File: src/rtl/rc_tdc_pkg.sv
// -----------------------------------------------------------------------------
// rc_tdc_pkg
// Shared types and default sizing for the RC time-to-digital sequencer.
//   state_t          : sequencer FSM states
//   DEF_CNT_W        : default charge-time counter / result width
//   DEF_DSCH_W       : default discharge-hold configuration width
//   DEF_SYNC_STAGES  : default depth of the comparator synchronizer
// -----------------------------------------------------------------------------
package rc_tdc_pkg;

  localparam int DEF_CNT_W       = 24;
  localparam int DEF_DSCH_W      = 16;
  localparam int DEF_SYNC_STAGES = 2;

  typedef enum logic [1:0] {
    IDLE      = 2'd0,
    DISCHARGE = 2'd1,
    CHARGE    = 2'd2,
    DONE      = 2'd3
  } state_t;

endpackage

File: src/rtl/rc_tdc_sync.sv
// -----------------------------------------------------------------------------
// rc_tdc_sync
// Multi-flop synchronizer for the asynchronous RC comparator output.
// Ports:
//   clk    in  system clock
//   rst_n  in  synchronous active-low reset, clears every stage
//   d      in  raw asynchronous input
//   q      out input delayed by SYNC_STAGES clk cycles
// -----------------------------------------------------------------------------
module rc_tdc_sync
  import rc_tdc_pkg::*;
#(
  parameter int SYNC_STAGES = DEF_SYNC_STAGES
) (
  input  logic clk,
  input  logic rst_n,
  input  logic d,
  output logic q
);

  logic [SYNC_STAGES-1:0] stages;

  // Shift-and-insert form keeps the description valid for a single stage too.
  always_ff @(posedge clk) begin
    if (!rst_n) begin
      stages <= '0;
    end else begin
      stages <= (stages << 1) | SYNC_STAGES'(d);
    end
  end

  assign q = stages[SYNC_STAGES-1];

endmodule

File: src/rtl/rc_tdc_sequencer.sv
// -----------------------------------------------------------------------------
// rc_tdc_sequencer
// Measures the charge time of an external RC network: discharge for a
// configurable hold time, raise step_set, count clk cycles until the
// synchronized comparator trips, repeat 2^cfg_avg_log2 times and report the
// truncated average. A charge that reaches the counter limit aborts the burst
// and reports all-ones with a sticky overflow flag.
// Ports:
//   clk            in  system clock, rising edge
//   rst_n          in  synchronous active-low reset
//   start          in  one-cycle burst request, honoured only in IDLE
//   cfg_avg_log2   in  log2 of samples per burst, latched on start
//   cfg_discharge  in  minimum discharge cycles (0 acts as 1), latched on start
//   step_input     in  raw comparator output, asynchronous
//   step_set       out registered RC excitation, 1 = charge
//   busy           out high whenever the FSM is not IDLE
//   done           out one-cycle pulse while count_out carries a new result
//   count_out      out averaged charge time in clk cycles
//   overflow       out sticky timeout flag, cleared by the next accepted start
// -----------------------------------------------------------------------------
module rc_tdc_sequencer
  import rc_tdc_pkg::*;
#(
  parameter int CNT_W       = DEF_CNT_W,
  parameter int DSCH_W      = DEF_DSCH_W,
  parameter int SYNC_STAGES = DEF_SYNC_STAGES
) (
  input  logic              clk,
  input  logic              rst_n,
  input  logic              start,
  input  logic [1:0]        cfg_avg_log2,
  input  logic [DSCH_W-1:0] cfg_discharge,
  input  logic              step_input,
  output logic              step_set,
  output logic              busy,
  output logic              done,
  output logic [CNT_W-1:0]  count_out,
  output logic              overflow
);

  // Up to eight samples of at most 2^CNT_W-1 each: three extra bits never wrap.
  localparam int ACC_W = CNT_W + 3;
  localparam logic [CNT_W-1:0] CNT_MAX  = '1;
  localparam logic [CNT_W-1:0] CNT_LAST = CNT_MAX - 1'b1;

  state_t state, next_state;

  logic              sync_in;
  logic [1:0]        avg_log2;
  logic [DSCH_W-1:0] hold_target;   // max(cfg_discharge,1) - 1
  logic [DSCH_W-1:0] hold_cnt;
  logic [CNT_W-1:0]  charge_cnt;
  logic [ACC_W-1:0]  acc;
  logic [3:0]        sample_idx;

  logic hold_done;
  logic samples_left;
  logic charge_full;

  rc_tdc_sync #(
    .SYNC_STAGES (SYNC_STAGES)
  ) u_sync (
    .clk   (clk),
    .rst_n (rst_n),
    .d     (step_input),
    .q     (sync_in)
  );

  // hold_cnt is 0 in the first DISCHARGE cycle, so the phase lasts at least
  // hold_target+1 cycles.
  assign hold_done    = (hold_cnt >= hold_target);
  assign samples_left = (sample_idx < (4'd1 << avg_log2));
  assign charge_full  = (charge_cnt == CNT_MAX);

  // ---------------------------------------------------------------------------
  // State register
  // ---------------------------------------------------------------------------
  // NOTE: every clocked process uses non-blocking (<=) assignments so that all
  // flops update together from values sampled before the edge.
  always_ff @(posedge clk) begin
    if (!rst_n) begin
      state <= IDLE;
    end else begin
      state <= next_state;
    end
  end

  // ---------------------------------------------------------------------------
  // Next-state logic
  // ---------------------------------------------------------------------------
  // NOTE: next_state gets a default before the case so no path leaves it
  // unassigned, which would otherwise infer a latch.
  always_comb begin
    next_state = state;
    unique case (state)
      IDLE: begin
        if (start) next_state = DISCHARGE;
      end
      DISCHARGE: begin
        // A comparator still reading high means the cap is not yet empty.
        if (hold_done && !sync_in) begin
          next_state = (samples_left && !overflow) ? CHARGE : DONE;
        end
      end
      CHARGE: begin
        if (sync_in || charge_full) next_state = DISCHARGE;
      end
      DONE: begin
        next_state = IDLE;
      end
      default: begin
        next_state = IDLE;
      end
    endcase
  end

  // ---------------------------------------------------------------------------
  // Output decode
  // ---------------------------------------------------------------------------
  always_comb begin
    busy = (state != IDLE);
    done = (state == DONE);
  end

  // ---------------------------------------------------------------------------
  // Datapath: configuration, counters, accumulator, registered outputs
  // ---------------------------------------------------------------------------
  always_ff @(posedge clk) begin
    if (!rst_n) begin
      step_set    <= 1'b0;
      overflow    <= 1'b0;
      count_out   <= '0;
      avg_log2    <= '0;
      hold_target <= '0;
      hold_cnt    <= '0;
      charge_cnt  <= '0;
      acc         <= '0;
      sample_idx  <= '0;
    end else begin
      // Excitation follows the upcoming state so it is high exactly while
      // charging, except that it drops one cycle early on the full-scale
      // count: a timed-out sample charges for exactly CNT_MAX cycles.
      step_set <= (next_state == CHARGE) &&
                  !((state == CHARGE) && (charge_cnt == CNT_LAST));

      unique case (state)
        IDLE: begin
          if (start) begin
            avg_log2    <= cfg_avg_log2;
            hold_target <= (cfg_discharge == '0) ? '0 : cfg_discharge - 1'b1;
            hold_cnt    <= '0;
            acc         <= '0;
            sample_idx  <= '0;
            overflow    <= 1'b0;
          end
        end
        DISCHARGE: begin
          // Saturate so a stuck comparator cannot wrap the hold count.
          if (!hold_done) hold_cnt <= hold_cnt + 1'b1;
          if (next_state == CHARGE) charge_cnt <= '0;
          if (next_state == DONE) begin
            count_out <= overflow ? CNT_MAX : CNT_W'(acc >> avg_log2);
          end
        end
        CHARGE: begin
          charge_cnt <= charge_cnt + 1'b1;
          if (sync_in) begin
            acc        <= acc + ACC_W'(charge_cnt);
            sample_idx <= sample_idx + 1'b1;
            hold_cnt   <= '0;
          end else if (charge_full) begin
            overflow   <= 1'b1;
            hold_cnt   <= '0;
          end
        end
        default: begin
        end
      endcase
    end
  end

endmodule

File: config.mk
export PLATFORM = asap7
export DESIGN_NAME = rc_tdc_sequencer
export DESIGN_NICKNAME = d
export VERILOG_FILES = /design/src/rtl/rc_tdc_pkg.sv /design/src/rtl/rc_tdc_sync.sv /design/src/rtl/rc_tdc_sequencer.sv
export SDC_FILE = /design/constraint.sdc
export NUM_CORES = 1
export LEC_CHECK = 0
export BUFFER_PORTS_ARGS = -buffer_cell BUFx3_ASAP7_75t_R
export CAP_MARGIN = 20
export CORE_UTILIZATION = 35
export CORNER = WC
export DETAILED_ROUTE_END_ITERATION = 8
export PLACE_DENSITY_LB_ADDON = 0.08
export SLEW_MARGIN = 10
export SYNTH_ARGS = -nofsm -noshare
export SYNTH_HDL_FRONTEND = slang
export SYNTH_SLANG_ARGS = --single-unit
File: constraint.sdc
# times in ps, capacitances in fF
create_clock -name clk -period 870 [get_ports clk]
set_input_delay 0 -clock clk [delete_from_list [all_inputs] [get_ports clk]]
set_output_delay 0 -clock clk [all_outputs]
set_load 10 [all_outputs]
==> summary.txt, run 1 <==
Drt
  – DRT antenna net count: 0
  – Drt total wl: approximately 2600 um
  – Routed vias: 8626
  – DR vias/cell: 6.95
  – DRC viols: 0
  – Drt first-iter violations: 194
  – WL per Instance: ~2.1 um
  – Drt pass-1 iters: 4

Run status
  – Status: complete, no violations

Logic synthesis
  – Synth area leaders: DFFHQNx1 (28%), OA21x2 (5.2%), AND2x2 (5.1%), BUFx2 (5.1%), NAND2x1 (4.9%)
  – Synth Cell Area: 123 sq um
  – Avg Cell Area, Syn: 0.120 sq um
  – Top cell type's share of synthesized area: between 20 and 30%
  – Cell accounting for the most synthesized area: DFFHQNx1
  – Flops & latches, synth: 119
  – Asr flop ratio synth: 0%
  – Mapped Cells: 1023
  – Post-synth top flop: DFFHQNx1
  – Seq/Total Area, Yosys: 28.3%
  – Post-synth cell types: 46
  – Synth warnings: 1
  – Syn_nets: between 1000 and 1500

Place
  – Post-DP HPWL: 1890 um
  – Pre-CTS WS: 131 ps
  – Dpl cell area: 124 sq um
  – Final Wtd Congestion: 0.568
  – Input/output buffers: slightly below 50

Floorplanning
  – Overall die width: 20.7 um
  – Chip height: 20.7 um
  – Die area: 429 sq um
  – # rows: 69
  – Starting Density: 35.2%
  – Core Footprint: around 350 sq um
  – I/O pin cnt: 50

Worst setup path
  – Largest stage delay on the critical path: approximately 110 ps
  – CP cell instances: OR4x2, OR5x1, OR5x2, NAND2x2, INVx2, AO221x1, OR5x1, OR3x1, AOI21x1
  – Worst path required time: 972 ps
  – CP Capture Type: flip-flop
  – Worst path bufs/invs: 1
  – Critical-path maximum fanout: 10
  – Worst r2r path cells: 9
  – Crit path max-delay family: simple AND/OR/NAND/NOR gates
  – CP max-delay cell: DFFHQNx1
  – Reg-to-reg startpoint: charge_cnt[11]
  – Cell mode on critical path: OR5x1
  – Capturing point of the worst reg2reg path: hold_cnt[15]
  – Start-to-end type of the worst setup path: flip-flop to flip-flop
  – R2R setup slack: 130 ps
  – Crit start category: flip-flop
  – CP arrival: 841 ps

STA
  – Final Max Slew Viols: 0
  – Unrepaired setup endpoints after global routing: false
  – Setup TNS: 0 ps
  – PnR worst setup slack: 130 ps
  – Min Clock Period, post-route: 740 ps
  – Hold Fails Final Rpt: 0
  – Worst relative slew slack: 25.2%
  – Worst-Margin Slew: about 240 ps
  – Finish-stage setup viols: 0
  – Clk_skew: approximately 8.5 ps
  – Fmax: 1350 MHz
  – Final period util: a little under nine tenths

Layout
  – NumNets Final: 1113
  – Filler Cell Count: about 1800
  – Share of cells above drive strength 1: 43.9%
  – Most frequent cells in the layout: DFFHQNx1 (118), INVx1 (98), BUFx2 (92), AND2x2 (72), NAND2x1 (68)
  – Post-route cell area: 137 sq um
  – Antenna fix cells: 0
  – Commonest non-fill, non-tap cell in the layout: DFFHQNx1
  – Core Util, Final: approximately two fifths
  – Layout area overhead: 11.8%

Power and ir drop
  – Pwr Total: 0.377 mW
  – Leakage: 1960 nW
  – VDD IR-drop max: 1.09 mV
  – Power density cells: 2750 mW/mm^2

GRT
  – First-pass GRT wire length: 4060 um
  – Vias in the first global route: 8193
  – Gr ovfl total: 0
  – Largest net degree at the start of global routing: 42
  – Total Routing Usage GR: 7.37%

Clock network
  – CTS Sinks: 119
  – Clock-pin slew on the worst setup and hold paths: approximately 23 ps
  – H-tree depth: 4
  – CTS resizes: 0
  – CTS tree: done
  – CTS Buf Count: 17
  – Later-pin clock latency in the skew report: 126 ps
  – Clock root buffer: BUFx4
  – CTS max path bufs: 2

Worst hold path
  – HP Class: input port to flip-flop
  – Hold path depth: 7
  – Min-Delay Startpoint: cfg_discharge[6]
  – Worst Hold Endpoint: hold_target[6]

Flow run
  – MaxCap Viol Count: 0
-- report_power, final --
| part | internal, mW | switching [mW] | total [mW] |
|---|---|---|---|
| logic | 0.0289 | 0.0302 | 0.0606 |
| clock network | 0.120 | 0.0573 | 0.178 |
| registers | 0.133 | 0.00431 | 0.138 |
-- registers in the layout, summed over array words and instances (netlist names) --
register and count:
acc 27, charge_cnt 24, count_out 24, hold_cnt 16, hold_target 16, sample_idx 4, avg_log2 2, state 2
u_sync.stages 2, overflow 1, step_set 1
-- tightest hold or removal path, stage by stage --
cell     delay [ps]
BUFx2            19
BUFx3            21
BUFx2            27
OR3x1            27
AO21x1           26
BUFx2            25
OAI21x1          10
-- layout make-up --
type,count,area (sq um),share of cell area (%)
clock inverter,4,0.365,0.266
clock buffer,28,6.24,4.55
multi-input combinational,711,76.2,55.6
tap,138,4.02,2.94
sequential,119,34.7,25.3
inverter,100,4.40,3.21
timing repair buffer,141,11.1,8.07
-- cells in the mapped netlist (2+ instances only) --
cell type / number
AND2x2: 72
AND3x1: 63
AND4x1: 13
AND5x1: 4
AO211x2: 2
AO21x1: 56
AO221x1: 4
AO22x1: 4
AO31x2: 2
AO32x1: 5
AOI211x1: 6
AOI21x1: 16
AOI22x1: 3
BUFx2: 86
BUFx3: 3
BUFx6f: 3
DFFHQNx1: 119
INVx1: 99
MAJx2: 24
NAND2x1: 68
NAND3x1: 5
NOR2x1: 40
NOR3x1: 3
OA211x2: 34
OA21x2: 63
OA222x2: 3
OA22x2: 2
OA31x2: 2
OAI21x1: 35
OAI22x1: 9
OR2x2: 33
OR3x1: 44
OR4x1: 15
OR4x2: 2
OR5x1: 8
OR5x2: 2
XNOR2x2: 33
XOR2x2: 30
-- through the flow --
step	std cells	hold WS, ps
final	1241	8.37
after global routing	1241	2.10
after CTS	1240	0.315
after detailed placement	1127	25.7
after global placement	1127	25.7
after floorplan	1023	-6.78
-- worst max-delay path by stage --
stage / startpoint / end / slack [ps] / depth (start not counted)
2_1_floorplan: charge_cnt[9] / hold_cnt[15] / 171 / 11
3_3_place_gp: charge_cnt[11] / hold_cnt[15] / 136 / 9
3_5_place_dp: charge_cnt[11] / hold_cnt[15] / 131 / 9
4_1_cts: charge_cnt[11] / hold_cnt[15] / 131 / 9
5_1_grt: charge_cnt[11] / hold_cnt[15] / 112 / 9
6_report: charge_cnt[11] / hold_cnt[15] / 130 / 9
-- cell families (layout without fill, tap and decap cells) --
kind of cell,Yosys count,in the layout,share of synthesized area [%]
compound gates,248,248,23.1
simple gates,374,374,28.0
fa+ha+maj,25,25,2.74
xor+xnor,64,64,8.39
flops,119,119,28.3
buf+inv,193,273,9.48
-- layer usage --
metal | up-vias | wire length [um] | global-route usage, %
M3 | 233 | 1270 | 15.2
M4 | 33 | 115 | 1.97
M2 | 4756 | 1120 | 16.7
M1 | 3604 | - | -
M7 | - | 0 | 0
M5 | 0 | 49 | 1.91
M6 | 0 | 0 | 0
-- repair_timing --
item | CTS | global route
endpoints found under the setup margin | 0 | 0
setup buffers | 0 | 0
hold buffers | 81 | 1
hold endpoints to repair | 44 | 1
Note: power is estimated with default switching activity, not from simulation.
==> run 2, diff against run 1 <==
--- a/config.mk
+++ b/config.mk
@@ -7,6 +7,8 @@
 export LEC_CHECK = 0
 export BUFFER_PORTS_ARGS = -buffer_cell BUFx3_ASAP7_75t_R
 export CAP_MARGIN = 20
+export CELL_PAD_IN_SITES_DETAIL_PLACEMENT = 1
+export CELL_PAD_IN_SITES_GLOBAL_PLACEMENT = 1
 export CORE_UTILIZATION = 35
 export CORNER = WC
 export DETAILED_ROUTE_END_ITERATION = 8
==> summary.txt, run 2 (synthesis results as in run 1) <==
Clock network
  – CTS tree: done
  – CTS max path bufs: 2
  – CTS Sinks: approximately 120
  – CTS Buf Count: 17
  – CTS resizes: 0
  – Clock-pin slew on the worst setup and hold paths: approximately 22 ps
  – Later-pin clock latency in the skew report: 125 ps
  – Postcts setup bufs: 0
  – H-tree depth: 4
  – Clock root buffer: BUFx4

Worst setup path
  – Critical-path maximum fanout: 23
  – Start-to-end type of the worst setup path: flip-flop to flip-flop
  – CP max-delay cell: DFFHQNx1
  – Worst path required time: 971 ps
  – CP Capture Type: flip-flop
  – Crit start category: flip-flop
  – Largest stage delay on the critical path: 113 ps
  – Cell mode on critical path: AND3x1
  – R2R setup slack: 109 ps
  – CP arrival: 862 ps
  – CP cell instances: OR4x2, OR5x1, OR5x2, AND3x1, OR3x1, AO211x2, BUFx2, NAND2x1, AND3x1

STA
  – PnR worst setup slack: between 100 and 150 ps
  – Clk_skew: ~8 ps
  – Hold Fails Final Rpt: 0
  – Min Clock Period, post-route: 761 ps
  – Worst relative slew slack: between 20% and 30%
  – Finish-stage setup viols: 0
  – Fmax: 1310 MHz
  – Setup TNS: 0 ps
  – Unrepaired setup endpoints after global routing: false
  – Final Max Slew Viols: 0
  – Worst-Margin Slew: between 200 and 250 ps
  – Final period util: between 80% and 90%

Layout
  – Max FFs per register: 27
  – NumNets Final: 1121
  – Commonest non-fill, non-tap cell in the layout: DFFHQNx1
  – Most frequent cells in the layout: DFFHQNx1 (118), BUFx2 (103), INVx1 (98), AND2x2 (72), NAND2x1 (68)
  – Filler Cell Count: 2170
  – Top flop regs: acc: 27 flops, charge_cnt: 24 flops, count_out: 24 flops
  – Antenna fix cells: 0
  – Layout area overhead: 11.6%
  – Top reg by flops: acc
  – Share of cells above drive strength 1: 44.3%

Drt
  – Drt pass-1 iters: 4
  – DRC viols: 0
  – DR vias/cell: 6.95
  – Wl on M2: 1210 um
  – Top sig layer: M5
  – DRT antenna net count: 0
  – Drt first-iter violations: roughly 170
  – Drt total wl: ~2700 um
  – M4 WL post-DR: 109 um
  – Routed vias: 8677
  – WL per Instance: 2.13 um
  – WL M3: roughly 1300 um

GRT
  – Gr ovfl total: 0
  – Total Routing Usage GR: 7.64%
  – Vias in the first global route: 8327
  – First-pass GRT wire length: 4210 um
  – Largest net degree at the start of global routing: 33

Power and ir drop
  – Power density cells: 2590 mW/mm^2
  – VDD IR-drop max: 0.898 mV
  – Leakage: 1940 nW

Worst hold path
  – HP Class: input port to flip-flop

Floorplanning
  – Starting Density: 35.2%
  – Die area: 429 sq um
  – Core Footprint: 348 sq um
  – # rows: roughly 70
  – Overall die width: 20.7 um
  – I/O pin cnt: 50
  – Chip height: 20.7 um

Place
  – Post-DP HPWL: 1990 um
  – Final Wtd Congestion: roughly 0.58
  – Input/output buffers: 49
  – Pre-CTS WS: 107 ps

Flow run
  – MaxCap Viol Count: 0

Run status
  – Status: complete, no violations
-- run 2: changes by cell type in the layout (fill, tap and decap cells not counted), sizes merged --
cell and delta:
BUF +9, INV -1
-- run 2: per-stage QoR --
stage | area [sq um] | power, mW | hold slack (ps) | utilization (%) | std cells
after global placement | 125 | 0.199 | 26.0 | 35.9 | 1134
final | 137 | 0.355 | 9.44 | 39.3 | 1249
after global routing | 137 | 0.366 | 3.45 | 39.3 | 1249
after detailed placement | 125 | 0.199 | 26.6 | 35.9 | 1134
after floorplan | 123 | 0.191 | -6.78 | - | 1023
after CTS | 137 | 0.358 | 1.57 | 39.3 | 1248
-- run 2: cell type report --
type | count | area (sq um) | area share, %
clock inverters | 3 | 0.248 | 0.181
repair buffers | 149 | 11.6 | 8.51
inverters | 100 | 4.40 | 3.22
flip-flops and latches | 119 | 34.7 | 25.4
well taps | 138 | 4.02 | 2.94
clock buffers | 29 | 5.45 | 3.99
multi-input cells | 711 | 76.2 | 55.8
-- run 2: path summary, 6_finish.rpt --
path,from,to,cells after the start
max,charge_cnt[11],count_out[9],9
min,cfg_discharge[6],hold_target[6],7
max reg2reg,charge_cnt[11],count_out[9],9
min reg2reg,u_sync.stages[0],u_sync.stages[1],1
-- run 2: power breakdown --
group / leakage, nW / switching [mW] / internal, mW
clock network: 114 / 0.0536 / 0.102
logic: 1520 / 0.0313 / 0.0293
registers: 304 / 0.00360 / 0.133
-- run 2: layer usage --
metal / global-route usage [%] / vias to the layer above
M5: 1.66 / 0
M6: 0 / 0
M1: - / 3620
M7: 0 / -
M4: 1.76 / 40
M2: 18.1 / 4798
M3: 15.5 / 219
-- run 2: what timing repair did --
| action | in CTS | in global routing |
|---|---|---|
| hold buffers | 82 | 1 |
| setup endpoints to repair | 0 | 0 |
| endpoints found under the hold margin | 50 | 1 |
-- run 2: worst max-delay path, delay by kind of cell (launching register included) --
family / cells / cell delay (ps)
flops: 1 / 113
simple gates: 7 / 439
buf+inv: 1 / 90
compound gates: 1 / 84
==> run 3, diff against run 2 <==
--- a/config.mk
+++ b/config.mk
@@ -6,12 +6,14 @@
 export NUM_CORES = 1
 export LEC_CHECK = 0
 export BUFFER_PORTS_ARGS = -buffer_cell BUFx3_ASAP7_75t_R
-export CAP_MARGIN = 20
+export CAP_MARGIN = 10
 export CELL_PAD_IN_SITES_DETAIL_PLACEMENT = 1
 export CELL_PAD_IN_SITES_GLOBAL_PLACEMENT = 1
 export CORE_UTILIZATION = 35
 export CORNER = WC
 export DETAILED_ROUTE_END_ITERATION = 8
+export GPL_TIMING_DRIVEN = 0
+export MAX_ROUTING_LAYER = M5
 export PLACE_DENSITY_LB_ADDON = 0.08
 export SLEW_MARGIN = 10
 export SYNTH_ARGS = -nofsm -noshare
==> summary.txt, run 3 (synthesis results as in run 1) <==
Run status
  – Status: complete, no violations

GRT
  – GR Layer Usage M2: 19.6%
  – First-pass GRT wire length: 4590 um
  – M4 Usage GRT: about 1.7%
  – Gr ovfl total: 0
  – Largest net degree at the start of global routing: 17
  – M3 Resource Use GR: 18.0%
  – Gr busiest metal: M2
  – Total Routing Usage GR: 11.1%
  – Vias in the first global route: 8769

STA
  – Final period util: 85.2%
  – Unrepaired setup endpoints after global routing: false
  – Worst relative slew slack: between 50% and 60%
  – Worst-Margin Slew: 142 ps
  – Clk_skew: 8.78 ps
  – Final Max Slew Viols: 0
  – Hold Fails Final Rpt: 0
  – Setup TNS: 0 ps
  – Fmax: 1350 MHz
  – Min Clock Period, post-route: 741 ps
  – Finish-stage setup viols: 0

Drt
  – Drt total wl: 2950 um
  – Wl on M2: 1300 um
  – Routed vias: 9238
  – DRT antenna net count: 0
  – WL M3: 1490 um
  – DRC viols: 0
  – WL per Instance: 2.23 um
  – M4 WL post-DR: 113 um
  – Drt first-iter violations: ~120
  – DR vias/cell: 6.98
  – Drt pass-1 iters: 3

Worst hold path
  – HP Class: input port to flip-flop
  – Hold path depth: 7
  – Min-Delay Startpoint: cfg_discharge[3]

Clock network
  – CTS tree: done
  – H-tree depth: 4
  – Postcts setup bufs: 0
  – Later-pin clock latency in the skew report: 128 ps
  – CTS Buf Count: 17
  – Clock root buffer: BUFx4
  – CTS Sinks: 119
  – Clock-pin slew on the worst setup and hold paths: 22 ps
  – CTS max path bufs: 2

Floorplanning
  – # rows: 69
  – Starting Density: 35.2%
  – Die area: 429 sq um
  – Overall die width: 20.7 um
  – Core Footprint: 348 sq um
  – Chip height: 20.7 um
  – I/O pin cnt: 50

Flow run
  – MaxCap Viol Count: 0

Worst setup path
  – Reg-to-reg startpoint: charge_cnt[9]
  – Cell mode on critical path: OR5x1
  – Worst path required time: 973 ps
  – Capturing point of the worst reg2reg path: hold_cnt[15]
  – CP cell instances: BUFx12f, OR4x2, OR5x1, OR5x2, NAND2x2, INVx2, AO221x1, BUFx6f, OR5x1, OR3x1, AOI21x1
  – Worst r2r path cells: 11
  – Critical-path maximum fanout: 10
  – Crit start category: flip-flop
  – R2R setup slack: 129 ps
  – Largest stage delay on the critical path: between 100 and 150 ps
  – CP max-delay cell: OR5x2
  – CP Capture Type: flip-flop
  – Start-to-end type of the worst setup path: flip-flop to flip-flop
  – CP startpoint: charge_cnt[9]
  – CP Capture Point: hold_cnt[15]
  – CP arrival: 844 ps

Layout
  – Max FFs per register: 27
  – Top reg by flops: acc
  – Most frequent cells in the layout: BUFx2 (172), DFFHQNx1 (119), INVx1 (99), AND2x2 (72), NAND2x1 (68)
  – NumNets Final: 1197
  – Top flop regs: acc: 27 flops, charge_cnt: 24 flops, count_out: 24 flops
  – Finished Layout Cells: 1324
  – Layout area overhead: 16.2%
  – Share of cells above drive strength 1: 47.6%
  – Antenna fix cells: 0
  – Commonest non-fill, non-tap cell in the layout: BUFx2

Place
  – Final Wtd Congestion: 0.631
  – Cell total after placement: 1210
  – Post-DP HPWL: 2270 um
  – Input/output buffers: 49

Power and ir drop
  – VDD IR-drop max: around 0.94 mV
  – Leakage: around 2100 nW
  – Power density cells: 2500 mW/mm^2
-- run 3: metrics by stage --
stage                     area [sq um]  utilization [%]  setup WS [ps]  hold slack, ps  power, mW
after floorplan                    123                -            171           -6.78      0.191
after global placement             131             37.6            132            26.4      0.203
after detailed placement           131             37.6            129            26.6      0.203
after CTS                          142             40.9            128            1.91      0.360
after global routing               142             40.9            111            3.76      0.367
final                              142             40.9            129            12.0      0.356
-- run 3: final cells by class --
class | instances | area (sq um)
plain buffers | 93 | 7.23
clock buffers | 28 | 5.28
clock inverters | 3 | 0.248
fillers | 2251 | 206
inverters | 100 | 4.39
multi-input cells | 711 | 76.2
flip-flops and latches | 119 | 34.7
well taps | 138 | 4.02
repair buffers | 132 | 10.3
-- run 3: worst min path at each step --
| stage | to | slack, ps |
|---|---|---|
| 2_1_floorplan | hold_target[0] | -7 |
| 3_3_place_gp | hold_target[0] | 26 |
| 3_5_place_dp | hold_target[0] | 27 |
| 4_1_cts | hold_target[4] | 2 |
| 5_1_grt | hold_target[4] | 4 |
| 6_report | hold_target[4] | 12 |
-- run 3: worst max-delay path, delay by kind of cell (launching register included) --
kind / cells / cell delay, ps
buffers and inverters: 3 / 92
AO/OA/AOI/OAI: 2 / 68
AND/OR/NAND/NOR: 6 / 463
flip-flops: 1 / 90
-- run 3: repair_timing --
action | 4_1_cts | 5_1_grt
endpoints found under the hold margin | 31 | 0
resized for setup | 0 | 0
hold buffers | 83 | 0
-- run 3: routing by layer --
layer | vias to the layer above | part of all wire [%]
M1 | 3771 | -
M2 | 5178 | 44
M3 | 245 | 50
M4 | 44 | 3.8
M5 | 0 | 1.7
M6 | 0 | 0
M7 | - | 0
-- run 3: power by group --
part	switching (mW)	leakage [nW]	internal, mW
clock	0.0538	111	0.0983
sequential	0.00312	303	0.133
combinational	0.0337	1660	0.0316
